<file path="config.mk">
export PLATFORM = asap7
export DESIGN_NAME = ber_accum
export DESIGN_NICKNAME = d
export VERILOG_FILES = /design/src/rtl/ber_accum.sv
export SDC_FILE = /design/constraint.sdc
export NUM_CORES = 1
export LEC_CHECK = 0
export ABC_AREA = 1
export CAP_MARGIN = 15
export CORE_ASPECT_RATIO = 1.25
export CORE_MARGIN = 1
export CORE_UTILIZATION = 55
export CORNER = BC
export DETAILED_ROUTE_END_ITERATION = 8
export DONT_BUFFER_PORTS = 1
export GPL_TIMING_DRIVEN = 1
export PLACE_DENSITY = 0.72
export RECOVER_POWER = 50
export REMOVE_ABC_BUFFERS = 1
export SYNTH_ARGS = -nofsm -noshare
export SYNTH_HDL_FRONTEND = slang
export SYNTH_SLANG_ARGS = --single-unit
</file>
<file path="constraint.sdc">
# times in ps, capacitances in fF
create_clock -name clk_i -period 665 [get_ports clk_i]
set_input_delay 66.5 -clock clk_i [delete_from_list [all_inputs] [get_ports clk_i]]
set_output_delay 66.5 -clock clk_i [all_outputs]
set_load 2 [all_outputs]
</file>
<file path="src/rtl/ber_accum.sv">
// Bit-error-rate accumulator: counts checked bits, bit errors and lock-loss
// events over a start/stop or fixed-length window of words.
module ber_accum #(
   parameter int WIDTH  = 8,
   parameter int BIT_W  = 48,
   parameter int ERR_W  = 32,
   parameter int LOSS_W = 16
) (
   input  logic              clk_i,
   input  logic              rst_ni,
   input  logic              start_i,
   input  logic              stop_i,
   input  logic [31:0]       win_words_i,
   input  logic              lock_i,
   input  logic              valid_i,
   input  logic [WIDTH:0]    err_num_i,
   output logic              busy_o,
   output logic              done_o,
   output logic [BIT_W-1:0]  bit_cnt_o,
   output logic [ERR_W-1:0]  err_cnt_o,
   output logic [LOSS_W-1:0] loss_cnt_o,
   output logic              err_sat_o
);

   // Error sum is wide enough to hold the largest counter value plus one word.
   localparam int              EW_X      = ((ERR_W > WIDTH + 1) ? ERR_W : WIDTH + 1) + 1;
   localparam logic [WIDTH:0]  WORD_BITS = (WIDTH + 1)'(WIDTH);
   localparam logic [EW_X-1:0] ERR_MAX   = EW_X'({ERR_W{1'b1}});

   typedef enum logic [1:0] {S_IDLE, S_ARMED, S_RUN, S_DONE} state_t;

   state_t              state_q, state_d;
   logic [BIT_W-1:0]    bit_cnt_q, bit_cnt_d;
   logic [ERR_W-1:0]    err_cnt_q, err_cnt_d;
   logic [LOSS_W-1:0]   loss_cnt_q, loss_cnt_d;
   logic [31:0]         word_cnt_q, word_cnt_d;
   logic                err_sat_q, err_sat_d;

   logic [WIDTH:0]      err_clamp;
   logic [BIT_W:0]      bit_sum;
   logic [EW_X-1:0]     err_sum;
   logic [31:0]         word_inc;

   always_comb begin
      err_clamp = (err_num_i > WORD_BITS) ? WORD_BITS : err_num_i;
      bit_sum   = {1'b0, bit_cnt_q} + (BIT_W + 1)'(WIDTH);
      err_sum   = EW_X'(err_cnt_q) + EW_X'(err_clamp);
      word_inc  = (&word_cnt_q) ? word_cnt_q : word_cnt_q + 32'd1;

      state_d    = state_q;
      bit_cnt_d  = bit_cnt_q;
      err_cnt_d  = err_cnt_q;
      loss_cnt_d = loss_cnt_q;
      word_cnt_d = word_cnt_q;
      err_sat_d  = err_sat_q;

      if (start_i) begin
         state_d    = S_ARMED;
         bit_cnt_d  = '0;
         err_cnt_d  = '0;
         loss_cnt_d = '0;
         word_cnt_d = '0;
         err_sat_d  = 1'b0;
      end else begin
         case (state_q)
            S_IDLE: state_d = S_IDLE;
            S_ARMED: begin
               if (stop_i)      state_d = S_DONE;
               else if (lock_i) state_d = S_RUN;
            end
            S_RUN: begin
               if (!lock_i) begin
                  // Lock loss: count the event once and re-arm; this cycle's word is dropped.
                  if (!(&loss_cnt_q)) loss_cnt_d = loss_cnt_q + 1'b1;
                  state_d = stop_i ? S_DONE : S_ARMED;
               end else begin
                  if (valid_i) begin
                     bit_cnt_d  = bit_sum[BIT_W] ? '1 : bit_sum[BIT_W-1:0];
                     err_cnt_d  = (err_sum >= ERR_MAX) ? '1 : err_sum[ERR_W-1:0];
                     err_sat_d  = err_sat_q | (err_sum >= ERR_MAX);
                     word_cnt_d = word_inc;
                  end
                  if (stop_i || (valid_i && (win_words_i != 32'd0) && (word_inc >= win_words_i)))
                     state_d = S_DONE;
               end
            end
            S_DONE:  state_d = S_IDLE;
            default: state_d = S_IDLE;
         endcase
      end
   end

   always_ff @(posedge clk_i or negedge rst_ni) begin
      if (!rst_ni) begin
         state_q    <= S_IDLE;
         bit_cnt_q  <= '0;
         err_cnt_q  <= '0;
         loss_cnt_q <= '0;
         word_cnt_q <= '0;
         err_sat_q  <= 1'b0;
      end else begin
         state_q    <= state_d;
         bit_cnt_q  <= bit_cnt_d;
         err_cnt_q  <= err_cnt_d;
         loss_cnt_q <= loss_cnt_d;
         word_cnt_q <= word_cnt_d;
         err_sat_q  <= err_sat_d;
      end
   end

   assign busy_o     = (state_q == S_ARMED) || (state_q == S_RUN);
   assign done_o     = (state_q == S_DONE);
   assign bit_cnt_o  = bit_cnt_q;
   assign err_cnt_o  = err_cnt_q;
   assign loss_cnt_o = loss_cnt_q;
   assign err_sat_o  = err_sat_q;

endmodule

</file>
# After elaboration in Yosys (flattened, before gate mapping)
# Cells that the tools add are included.
# W data, S select, Z words.
[word_totals] ff_bits=131 in_bits=47 out_inout_bits=99
[op_classes] n_addsub=4 n_lt_le_gt_ge=3 eq_ne=7 muxes=31 bitwise_logic=1 reduce_logical=15
[op_table] operator="$mux W32" count=10
[op_table] operator="$mux W48" count=5
[op_table] operator="$mux W16" count=4
[op_table] operator="$add A48 B4 Y49 const B" count=1
[op_table] operator="$add A32 B9 Y33" count=1
[op_table] operator="$ge A33 B32 Y1 const B" count=1
[op_table] operator="$add A32 B1 Y32 const B" count=1
[op_table] operator="$ge A32 B32 Y1" count=1
[op_table] operator="$reduce_and A32 Y1" count=1
[op_table] operator="$reduce_bool A32 Y1" count=1
[op_table] operator="$add A16 B1 Y16 const B" count=1
[op_table] operator="$reduce_and A16 Y1" count=1
[op_table] operator="$mux W2" count=6
[op_table] operator="$gt A9 B4 Y1 const B" count=1
[op_table] operator="$mux W9" count=1
[op_table] operator="$ne A4 B4 Y1 const B" count=2
[op_table] operator="$pmux W2 S3" count=1
[op_table] operator="$reduce_and A3 Y1" count=2
[op_table] operator="$reduce_bool A2 Y1" count=3
[op_table] operator="$eq A2 B2 Y1 const B" count=2
[op_table] operator="$mux W1" count=4
[op_table] operator="$ne A2 B2 Y1 const B" count=2
[op_table] operator="$eq A2 B1 Y1 const B" count=1
[op_table] operator="$logic_and A1 B1 Y1" count=2
[op_table] operator="other kinds (5)" count=6

# Logic depth before layout (Yosys ltp)
# Gate-level depths: netlist of the first run.
[depth] ltp_word=9 mapped_depth=19 depth_no_buf=18

# Worst setup path after synthesis of the first run
# Ideal clock, no wire load.
[synth_path] kind="input -> register" from="in err_num_i[6]" to="reg err_cnt_q[11], in the netlist err_cnt_o[11]" setup_time_ps=6.4 arrival_time_ps=358.2 slack_ps=300.3 stages=17 path_buffers=1 cell_sequence="NOR2x1 -> INVx1 -> NOR2x1 -> AND3x1 -> FAx1 -> AOI21x1 -> NAND2x2 -> AOI21x1 -> NAND2x1 -> OR2x2 -> NAND3x1 -> NOR2x1 -> NAND2x1 -> NOR2x1 -> AOI21x1 -> BUFx3 -> OAI21x1"
[synth_between] elab_chain_len=9
[synth_rtl] element="from (decl)" line="16" source="input logic [WIDTH:0] err_num_i,"
[synth_rtl] element="$gt A9 B4 Y1" line="45" source="err_clamp = (err_num_i > WORD_BITS) ? WORD_BITS : err_num_i;"
[synth_rtl] element="$mux W9 (*)" line="45"
[synth_rtl] element="$add A32 B9 Y33 (*)" line="47" source="err_sum = EW_X'(err_cnt_q) + EW_X'(err_clamp);"
[synth_rtl] element="$ge A33 B32 Y1" line="79" source="err_cnt_d = (err_sum >= ERR_MAX) ? '1 : err_sum[ERR_W-1:0];"
[synth_rtl] element="$mux W32 (*)" line="79"
[synth_rtl] element="$mux W32 (*)" line="77" source="if (valid_i) begin"
[synth_rtl] element="$mux W32 (*)" line="72" source="if (!lock_i) begin"
[synth_rtl] element="$mux W32 (*)" line="65" source="case (state_q)"
[synth_rtl] element="$mux W32 (*)" line="57" source="if (start_i) begin"
[synth_rtl] element="to (signal assigned)" line="104" source="err_cnt_q <= err_cnt_d;"
[synth_rtl] element="to (decl)" line="34" source="logic [ERR_W-1:0] err_cnt_q, err_cnt_d;"
# Mark *: on every way between the ends. The rest lies on a longest branch, timed or not. The select of a mux whose other input is x is not followed.
# A chain may end at the register's enable or synchronous reset.

# Final worst setup path of the first run
[layout_path] from="reg state_q[0]" to="reg err_cnt_q[1], in the netlist err_cnt_o[1]"
[layout_between] elab_chain_len=3
[layout_rtl] element="from (decl)" line="32" source="state_t state_q, state_d;"
[layout_rtl] element="from (signal assigned)" line="102" source="state_q <= state_d;"
[layout_rtl] element="$eq A2 B2 Y1" line="65"
[layout_rtl] element="$reduce_bool A2 Y1 (no line)"
[layout_rtl] element="$reduce_and A3 Y1 (no line)"
# Every way passes these cells.

==> summary.txt, run 1 <==
Status
  – Status: finished with violations
  – Failing checks: slew limit

Synthesis
  – Yosys top cell by area: DFFASRHQNx1
  – Adder-Cell Fraction of Synth Area: 0.125%
  – Mean Syn Cell Area: 0.124 um2
  – Synth Warn #: 1
  – Combinational family with the most area after synthesis: simple AND/OR/NAND/NOR gates
  – Synth Cell Area: 164 um2
  – Post-synthesis simple-gate area fraction: 31.3%
  – Post-synthesis sequential area ratio: 29.9%
  – Yosys reg bits: 129
  – Share of the synthesized area in the top cell type: 29.9%
  – Cells after Synth: 1324
  – Ys async rst share: 100%
  – XOR/XNOR Fraction of Synth Area: 5.21%
  – Synthesized-area fraction occupied by ao, oa, aoi and oai cells: 25.4%
  – Ys flop type: DFFASRHQNx1
  – Synth cell types: 40
  – Synth top area cells: DFFASRHQNx1 (30%), NAND2x1 (9.0%), NOR2x1 (8.6%)

Clock tree
  – TritonCTS Buffers: 17
  – Clock Latency Late Sink: 64 ps
  – Clock slew at reported path FFs: 12 ps
  – Post-CTS Hold Fix Bufs: 3
  – Root buffer cell: BUFx4
  – Sink Count: 129
  – CTS tree: built
  – H-tree Lvls: 4
  – Post-CTS Setup Repair Bufs: 0
  – Clk buf depth: 2

Setup path
  – Crit end category: flop
  – CP max-delay cell: INVx2
  – Crit path max-delay family: buffers and inverters
  – WP buf/inv: 2
  – Cell Chain, Critical Path: INVx1 > NOR2x1 > AND3x1 > NOR2x2 > INVx2 > OA22x2 > OAI21x1
  – Slowest stage delay, CP: 135 ps
  – R2r endpoint: err_cnt_o[1]
  – Critical path startpoint category: flop
  – Critical path data required time: 712 ps
  – Critical Path Fanout Max: 63
  – CP startpoint: state_q[0]
  – R2R Setup Slk: 246 ps
  – Critical path class: flop to flop
  – Arr. time, crit path: 466 ps
  – R2R cell count: 7
  – Startpoint of the worst register-to-register path: state_q[0]

Floorplan
  – Initial Util: 55.5%
  – Die Height: 21.3 um
  – Full die area: 371 um2
  – Rows: 71
  – Area of the core: 295 um2
  – I/O pin cnt: 146
  – Die X: 17.4 um

Detailed routing
  – Final ANT Viol Nets: 0
  – DRC Markers: 0
  – DRT Pass-1 Iters: 4
  – Avg WL per Cell: 2.16 um
  – Starting DRT DRC Count: 258
  – Vias per inst: 7.31
  – Via count: 11700
  – Total wire length: 3450 um

Final layout
  – # nets final: 1488
  – Diode count: 0
  – P&R area growth vs syn: 7.82%
  – FILL cells: 1649
  – Share of cells above drive strength 1: 13.8%
  – Fin area: 177 um2

Min path
  – Hold path depth: 2
  – Min-Delay Path Class: input pin to flop
  – Worst hold endpoint: bit_cnt_o[33]
  – Hold path startpoint: start_i

Placement
  – Placed cell areas: 171 um2
  – Pre-CTS WS: 241 ps
  – Gpl congestion: 0.581
  – IO Port Bufs: 0
  – DP HPWL: 2580 um

Timing
  – Final setup skew: 4.32 ps
  – Final Max Tran Viols: 60
  – Slew HR: -7.11%
  – Final hold violation count: 0
  – Final setup viols: 0
  – Post-layout min period: 419 ps
  – PnR worst setup slack: 246 ps
  – Max Clk Rate: 2.39 GHz
  – Final period util: 63.0%
  – RSZ-0062 raised after global routing: false
  – Worst-Margin Slew: 343 ps
  – Total negative setup slack: 0 ps

GRT
  – GRT Total Usage: 11.4%
  – Pin count of the biggest net entering global routing: 92
  – Layer carrying the most global-route usage: M3
  – M2 Track Usage GR: 22.9%
  – Vias in the first global route: 10800
  – GRT overflow: 0
  – M3 Usage GRT: 25.2%
  – First-pass GRT wire length: 5440 um
  – M4 Use GR: 4.25%

Job
  – Max-cap violations: 0

Power and ir drop
  – Total power: 0.000550 W
  – Power per cell area: 3120 nW/um2
  – Leak: 93.2 nW
  – Max VDD drop: 1.99 mV
## worst reg2reg max path, delay by kind of cell (launching register included)
| kind | cells | stage delay, ps |
|---|---|---|
| buffers and inverters | 2 | 155 |
| and+or+nand+nor | 3 | 135 |
| AOI/OAI and AO/OA | 2 | 64 |
| DFF | 1 | 49 |
## kinds of logic after synthesis
family	after synthesis
and+or+nand+nor	522
AOI/OAI and AO/OA	354
buffers and inverters	264
DFF	129
xor gates and xnor gates	53
adders and majority gates	1
other	1
## cell type report
class | count | area, um2 | area share [%]
clock buffer | 22 | 4.32 | 2.44
clock inverter | 10 | 0.889 | 0.504
inverter | 224 | 9.91 | 5.61
multi-input combinational | 930 | 102 | 57.6
sequential | 129 | 48.9 | 27.7
tap | 142 | 4.14 | 2.34
tie | 129 | 5.64 | 3.20
timing repair buffer | 9 | 1.12 | 0.636
## stage by stage
step | hold slack [ps] | std cells | util, %
after floorplan | 36.9 | 1412 | -
after global placement | 38.3 | 1558 | 57.9
after detailed placement | 38.0 | 1560 | 58.0
after CTS | 3.02 | 1595 | 59.9
after global routing | 2.28 | 1595 | 59.9
final | 7.02 | 1595 | 59.9
## layout by cell type, fill, tap and decap left out, types with 13 or more instances in the layout
master,count
OAI22x1,37
OAI21x1,101
AOI22x1,22
TIEHIx1,129
AO32x1,13
NOR2x1,160
NOR2x2,16
AO21x1,50
BUFx10,16
OA21x2,24
AOI21x1,84
XOR2x2,47
NAND3x1,33
AO22x1,15
NAND2x1,169
DFFASRHQNx1,129
AND3x1,42
AND2x2,33
INVx1,219
## synth_stat cells, drive strengths merged (37+ instances only)
cell,instances
INV,224
NAND2,180
BUF,40
XOR2,49
OAI22,37
AO21,50
AOI21,84
AND3,42
DFFASRHQN,129
NOR2,176
OAI21,101
## routing by layer
layer	wire length (um)	share of wire, %	vias to the layer above
M7	0	0	-
M6	0	0	0
M5	133	3.9	2
M4	324	9.4	134
M3	1840	53	550
M2	1150	33	6521
M1	-	-	4446
## power breakdown
part | total (W) | switching (W) | leakage, nW | internal, W
logic | 0.0000608 | 0.0000450 | 75.6 | 0.0000157
registers | 0.000166 | 0.00000254 | 12.9 | 0.000163
clock network | 0.000324 | 0.000133 | 4.76 | 0.000190
## registers in the layout (all words and copies together) (netlist names)
name and flops:
err_sat_o 1, state_q 2, word_cnt_q 32, loss_cnt_o 16
bit_cnt_o 46, err_cnt_o 32
## worst max-delay path by stage
stage	to	slack, ps	cells after the start
finish	err_cnt_o[1]	246	7
global route	err_cnt_o[3]	232	7
CTS	err_cnt_o[3]	253	7
detailed placement	err_cnt_o[5]	241	18
global placement	err_cnt_o[2]	208	16
floorplan	err_cnt_o[10]	54	7
Power figures use the tool's default switching activity.
==> inputs of run 2 (changes only) <==
- PLACE_DENSITY: 0.72 -> 0.75
- clock period: 665 -> 337 ps (I/O delays scaled with it)
==> run 2 against run 1 <==
Net effect:
- the run still ends with slew limit unresolved
- critical path depth up 11
- design area up 3.7%
- hold slack worse by 3.1 ps
- sequential power up 97%
==> summary.txt, run 2 (same netlist as run 1, synthesis figures left out) <==
Job
  – Max-cap violations: 0 (unchanged)

Placement
  – Pre-CTS WS: 3.51 ps (-237 ps)
  – IO Port Bufs: 0 (unchanged)
  – DP HPWL: 2740 um (+6.0%)
  – Gpl congestion: 0.604 (+3.9%)

Power and ir drop
  – Total power: 0.00109 W (+99%)
  – Leak: 102 nW (+9.4%)
  – Max VDD drop: 3.44 mV (+73%)
  – Power per cell area: 5970 nW/um2 (+91%)

Setup path
  – Arr. time, crit path: 375 ps (-91 ps)
  – Critical path class: flop to flop
  – Crit path max-delay family: simple AND/OR/NAND/NOR gates
  – CP max-delay cell: DFFASRHQNx1
  – Critical path startpoint category: flop
  – Critical Path Fanout Max: 6 (-90%)
  – Crit end category: flop
  – R2R Setup Slk: 11 ps (-235 ps)
  – Cell Chain, Critical Path: NOR2x1 > NAND2x2 > NOR2x2 > NAND2x2 > BUFx3 > INVx1 > NAND2x1 > BUFx6f > NAND2x1 > XOR2x2 > NOR2x1 > NAND2x1 > NOR2x1 > INVx1 > OAI21x1 > NAND2x1 > AOI21x1 > OAI22x1
  – Slowest stage delay, CP: 50 ps (-84 ps)
  – WP buf/inv: 4 (+2)
  – Critical path data required time: 386 ps (-326 ps)
  – R2r endpoint: state_q[1]
  – Startpoint of the worst register-to-register path: word_cnt_q[27]
  – R2R cell count: 18 (+11)
  – Top cell by count, worst path: NAND2x1

Timing
  – Final setup viols: 0 (unchanged)
  – RSZ-0062 raised after global routing: true
  – PnR worst setup slack: 10.8 ps (-235 ps)
  – Final setup skew: 4.22 ps (-0.0989 ps)
  – Post-layout min period: 326 ps (-92.8 ps)
  – Worst-Margin Slew: 331 ps (-11.5 ps)
  – Slew HR: -3.52% (+3.6 points)
  – Final hold violation count: 0 (unchanged)
  – Final Max Tran Viols: 44 (-27%)
  – Max Clk Rate: 3.07 GHz (+28%)
  – Final period util: 96.8% (+34 points)
  – Total negative setup slack: 0 ps (unchanged)

Floorplan
  – I/O pin cnt: 146 (unchanged)
  – Die Height: 21.3 um (unchanged)
  – Die X: 17.4 um (unchanged)
  – Full die area: 371 um2 (unchanged)
  – Initial Util: 55.5% (unchanged)
  – Area of the core: 295 um2 (unchanged)
  – Rows: 71 (unchanged)

Final layout
  – # nets final: 1559 (+4.8%)
  – Multi-input gate area: 102 um2 (+0.32%)
  – Share of cells above drive strength 1: 18.3% (+4.5 points)
  – Commonest non-fill, non-tap cell in the layout: INVx1
  – P&R area growth vs syn: 11.8%
  – Flip-flop count of the largest register after layout: 46 (unchanged)
  – Commonest cells after routing, fill and taps aside: INVx1 (217), NAND2x1 (169), NOR2x1 (157)
  – Reg area: 48.9 um2 (unchanged)
  – Diode count: 0 (unchanged)
  – FILL cells: 1604 (-2.7%)

Clock tree
  – Sink Count: 129 (unchanged)
  – TritonCTS Buffers: 17 (unchanged)
  – Clock slew at reported path FFs: 11 ps (about the same)
  – Clk buf depth: 2 (unchanged)
  – CTS tree: built
  – Clock Latency Late Sink: 64 ps (about the same)
  – H-tree Lvls: 4 (unchanged)
  – Root buffer cell: BUFx4

Detailed routing
  – Via count: 12200 (+4.3%)
  – DRT Pass-1 Iters: 4 (unchanged)
  – M4 Routed Length: 374 um (+15%)
  – Vias per inst: 7.30 (-0.12%)
  – M2 Routed Length: 1170 um (+1.9%)
  – Starting DRT DRC Count: 175 (-32%)
  – DRC Markers: 0 (unchanged)
  – M3 Routed Length: 1910 um (+3.6%)
  – Final ANT Viol Nets: 0 (unchanged)
  – Avg WL per Cell: 2.14 um (-0.96%)
  – Total wire length: 3570 um (+3.4%)

Min path
  – Hold path startpoint: start_i
  – Min-Delay Path Class: input pin to flop
  – Worst hold endpoint: loss_cnt_o[14]
  – Hold path depth: 4 (+2)

GRT
  – Pin count of the biggest net entering global routing: 123 (+34%)
  – Vias in the first global route: 11300 (+4.9%)
  – GRT Total Usage: 11.6% (+0.21 points)
  – GRT overflow: 0 (unchanged)
  – First-pass GRT wire length: 5580 um (+2.4%)

Status
  – Failing checks: slew limit
  – Status: finished with violations
[run 2: worst max path at each step]
stage,startpoint,endpoint,slack [ps],depth (start not counted)
floorplan,start_i,err_cnt_o[10],-241,7
global placement,err_num_i[6],err_cnt_o[5],8,17
detailed placement,err_num_i[6],err_cnt_o[1],4,17
CTS,bit_cnt_o[3],bit_cnt_o[43],8,14
global route,word_cnt_q[27],state_q[1],-0.02,19
finish,word_cnt_q[27],state_q[1],11,18
[run 2: area by class of cell]
cell class / instances / area share (%)
clock buffer: 25 / 2.53
clock inverter: 7 / 0.303
inverter: 224 / 5.43
multi-input combinational: 930 / 55.7
sequential: 129 / 26.7
tap: 142 / 2.26
tie: 129 / 3.08
timing repair buffer: 80 / 4.00
[run 2: through the flow]
stage / area [um2] / utilization, % / hold WS, ps / instances
floorplan: 166 / - / 16.8 / 1412
global placement: 176 / 59.6 / 24.6 / 1611
detailed placement: 176 / 59.6 / 24.8 / 1611
CTS: 182 / 61.6 / 0.464 / 1655
global route: 183 / 62.1 / 1.67 / 1666
finish: 183 / 62.1 / 3.90 / 1666
[run 2: per-layer routing]
layer / track usage [%] / part of all wire [%]
M2: 24.2 / 33
M3: 25.7 / 53
M4: 3.60 / 10
M5: 2.85 / 3.1
M6: 0 / 0
M7: 0 / 0
[run 2: report_power, final]
group	internal, W	switching, W	total, W
clock network	0.000388	0.000249	0.000638
registers	0.000322	0.00000516	0.000327
logic	0.0000359	0.0000921	0.000128
total	0.000746	0.000347	0.00109
[run 2: worst min-delay path: stages]
cell and delay [ps]:
AO21x1 15, NAND2x1 10, NOR2x1 10, AOI21x1 7
[run 2: what timing repair did]
action	4_1_cts	5_1_grt
hold buffers	12	1
endpoints found under the hold margin	147	9
endpoints found under the setup margin	0	29
setup buffers	0	9
==> inputs of run 3 (changes only) <==
- CORE_UTILIZATION: 55 -> 58
- PLACE_DENSITY: 0.75 -> 0.78
==> run 3 against run 2 <==
Net effect:
- the run still ends with slew limit unresolved
- combinational power hardly changed
- clock power decreased by 2%
- flip-flop and latch count unchanged
- design area rose by 0.47%
- clock skew increased by 0.92 ps
- critical path depth is 5 lower
- critical endpoint is now bit_cnt_o[43]
- largest cell class unchanged
- largest power group unchanged
==> summary.txt, run 3 (same netlist as run 1, synthesis figures left out) <==
Setup path
  – Critical path data required time: 383 ps (-3 ps)
  – CP startpoint: bit_cnt_o[3]
  – R2r endpoint: bit_cnt_o[43]
  – Slowest stage delay, CP: 47 ps (-3 ps)
  – Arr. time, crit path: 374 ps (about the same)
  – Critical path class: flop to flop
  – Top cell by count, worst path: AND3x1
  – Crit end category: flop
  – Critical Path Fanout Max: 11 (+5)
  – Critical Path Sink: bit_cnt_o[43]
  – Critical path startpoint category: flop
  – Cell Chain, Critical Path: NOR2x1 > AND3x1 > AND3x1 > AND3x1 > NAND2x1 > NOR2x2 > AND2x4 > NAND2x2 > NOR2x2 > NAND2x2 > BUFx3 > AND2x2 > AOI21x1
  – R2R cell count: 13 (-5)
  – CP max-delay cell: DFFASRHQNx1
  – R2R Setup Slk: 9 ps (-2 ps)
  – Startpoint of the worst register-to-register path: bit_cnt_o[3]

Floorplan
  – Die X: 17.0 um (-2.3%)
  – Full die area: 354 um2 (-4.6%)
  – Area of the core: 279 um2 (-5.5%)
  – Rows: 69 (-2.8%)
  – I/O pin cnt: 146 (unchanged)
  – Die Height: 20.8 um (-2.4%)
  – Initial Util: 58.8% (+3.3 points)

Power and ir drop
  – Clock share of power: 57.9% (-0.4 points)
  – Leak: 103 nW (+1.3%)
  – Max VDD drop: 3.83 mV (+11%)
  – Reg power frac: 30.3% (+0.4 points)
  – NetSw: 0.000326 W (-5.9%)
  – Pint: 0.000753 W (+0.95%)
  – Power per cell area: 5870 nW/um2 (-1.7%)
  – Switching Fraction: 30.2% (-1.5 points)
  – Combinational power share: 11.8% (about the same)

Timing
  – Final setup skew: 5.14 ps (+0.925 ps)
  – Final setup viols: 0 (unchanged)
  – Post-layout min period: 328 ps (+1.72 ps)
  – Slew HR: -6.31% (-2.8 points)
  – Worst-Margin Slew: 340 ps (+8.92 ps)
  – PnR worst setup slack: 9.08 ps (-1.72 ps)
  – Final period util: 97.3% (+0.51 points)
  – Min Hold Slack: 2.54 ps (-1.36 ps)
  – Final hold violation count: 0 (unchanged)
  – Max Clk Rate: 3.05 GHz (-0.52%)
  – Final Max Tran Viols: 86 (+95%)

Status
  – Status: finished with violations
  – Failing checks: slew limit

Final layout
  – Reg area: 48.9 um2 (unchanged)
  – Diode count: 0 (unchanged)
  – # nets final: 1573 (+0.90%)
  – Final cell count without fillers: 1674 (+0.48%)
  – Commonest cells after routing, fill and taps aside: INVx1 (217), NAND2x1 (169), NOR2x1 (158)
  – P&R area growth vs syn: 12.3%
  – Multi-input gate area: 102 um2 (-0.20%)
  – Final Util: 66.0% (+4.0 points)
  – Share of cells above drive strength 1: 18.8% (+0.44 points)
  – FILL cells: 1501 (-6.4%)
  – Commonest non-fill, non-tap cell in the layout: INVx1
  – Flip-flop count of the largest register after layout: 46 (unchanged)

GRT
  – Pin count of the biggest net entering global routing: 130 (+5.7%)
  – First-pass GRT wire length: 5530 um (-0.86%)
  – GRT Total Usage: 12.0% (+0.37 points)
  – GRT overflow: 0 (unchanged)
  – Vias in the first global route: 11200 (-0.84%)

Clock tree
  – H-tree Lvls: 4 (unchanged)
  – CTS tree: built
  – TritonCTS Buffers: 17 (unchanged)
  – Clock Latency Late Sink: 63 ps (about the same)
  – Clk buf depth: 2 (unchanged)
  – Clock slew at reported path FFs: 11 ps (about the same)
  – Sink Count: 129 (unchanged)
  – Root buffer cell: BUFx4

Placement
  – IO Port Bufs: 0 (unchanged)
  – Dpl cells: 1609 (-0.12%)
  – Pre-CTS WS: 4.10 ps (+0.592 ps)
  – DP HPWL: 2650 um (-3.4%)
  – Gpl congestion: 0.619 (+2.5%)

Detailed routing
  – Vias per inst: 7.26 (-0.45%)
  – Avg WL per Cell: 2.08 um (-3.1%)
  – Via count: 12200 (+0.025%)
  – Total wire length: 3480 um (-2.6%)
  – DRC Markers: 0 (unchanged)
  – M2 Routed Length: 1120 um (-4.9%)
  – DRT Pass-1 Iters: 4 (unchanged)
  – Starting DRT DRC Count: 261 (+49%)
  – Final ANT Viol Nets: 0 (unchanged)
  – M3 Routed Length: 1850 um (-3.1%)
  – M4 Routed Length: 397 um (+6.1%)

Min path
  – Min-Delay Path Class: input pin to flop

Job
  – Max-cap violations: 0 (unchanged)
-- run 3: timing repair --
item	4_1_cts	5_1_grt
hold buffers	10	2
setup endpoints to repair	0	23
setup buffers	0	22
hold endpoints to repair	140	34
-- run 3: final cells by class --
class,count,share of cell area (%)
Timing Repair Buffer,94,4.65
Tap cell,138,2.19
Clock buffer,27,2.65
Tie cell,129,3.07
Multi-Input combinational cell,930,55.3
Clock inverter,3,0.127
Sequential cell,129,26.6
Inverter,224,5.42
-- run 3: power groups by stage --
stage	logic [W]	registers (W)	clock network [W]
after floorplan	0.0000970	0.000334	0
after global placement	0.000111	0.000334	0
after detailed placement	0.000112	0.000334	0
after CTS	0.000127	0.000327	0.000631
after global routing	0.000134	0.000327	0.000649
final	0.000128	0.000327	0.000625
-- run 3: through the flow --
| step | instance area (um2) | setup TNS (ps) | power [W] |
|---|---|---|---|
| finish | 184 | 0 | 0.00108 |
| global route | 184 | -0.341 | 0.00111 |
| CTS | 182 | 0 | 0.00109 |
| detailed placement | 176 | 0 | 0.000446 |
| global placement | 176 | 0 | 0.000445 |
| floorplan | 166 | -13870 | 0.000431 |
-- run 3: how the worst min path moves through the flow --
stage / startpoint / to / slack, ps / cells after the start
detailed placement: rst_ni / err_cnt_o[22] / 24 / 0
global placement: rst_ni / err_cnt_o[22] / 25 / 0
global route: start_i / bit_cnt_o[33] / 0.03 / 3
finish: start_i / loss_cnt_o[3] / 3 / 3
CTS: start_i / loss_cnt_o[12] / 0.3 / 3
floorplan: rst_ni / bit_cnt_o[10] / 17 / 0
-- run 3: critical path: cells and delay by family, from the launching register on --
kind            cells  cell delay (ps)
buf+inv             1               26
flops               1               47
compound gates      1                9
simple gates       11              224
-- run 3: metal layers --
layer | GRT usage, % | share of wire (%) | up-vias
M5 | 2.46 | 3.2 | 0
M3 | 25.9 | 53 | 747
M1 | - | - | 4614
M6 | 0 | 0 | 0
M7 | 0 | 0 | -
M4 | 4.01 | 11 | 122
M2 | 25.9 | 32 | 6677
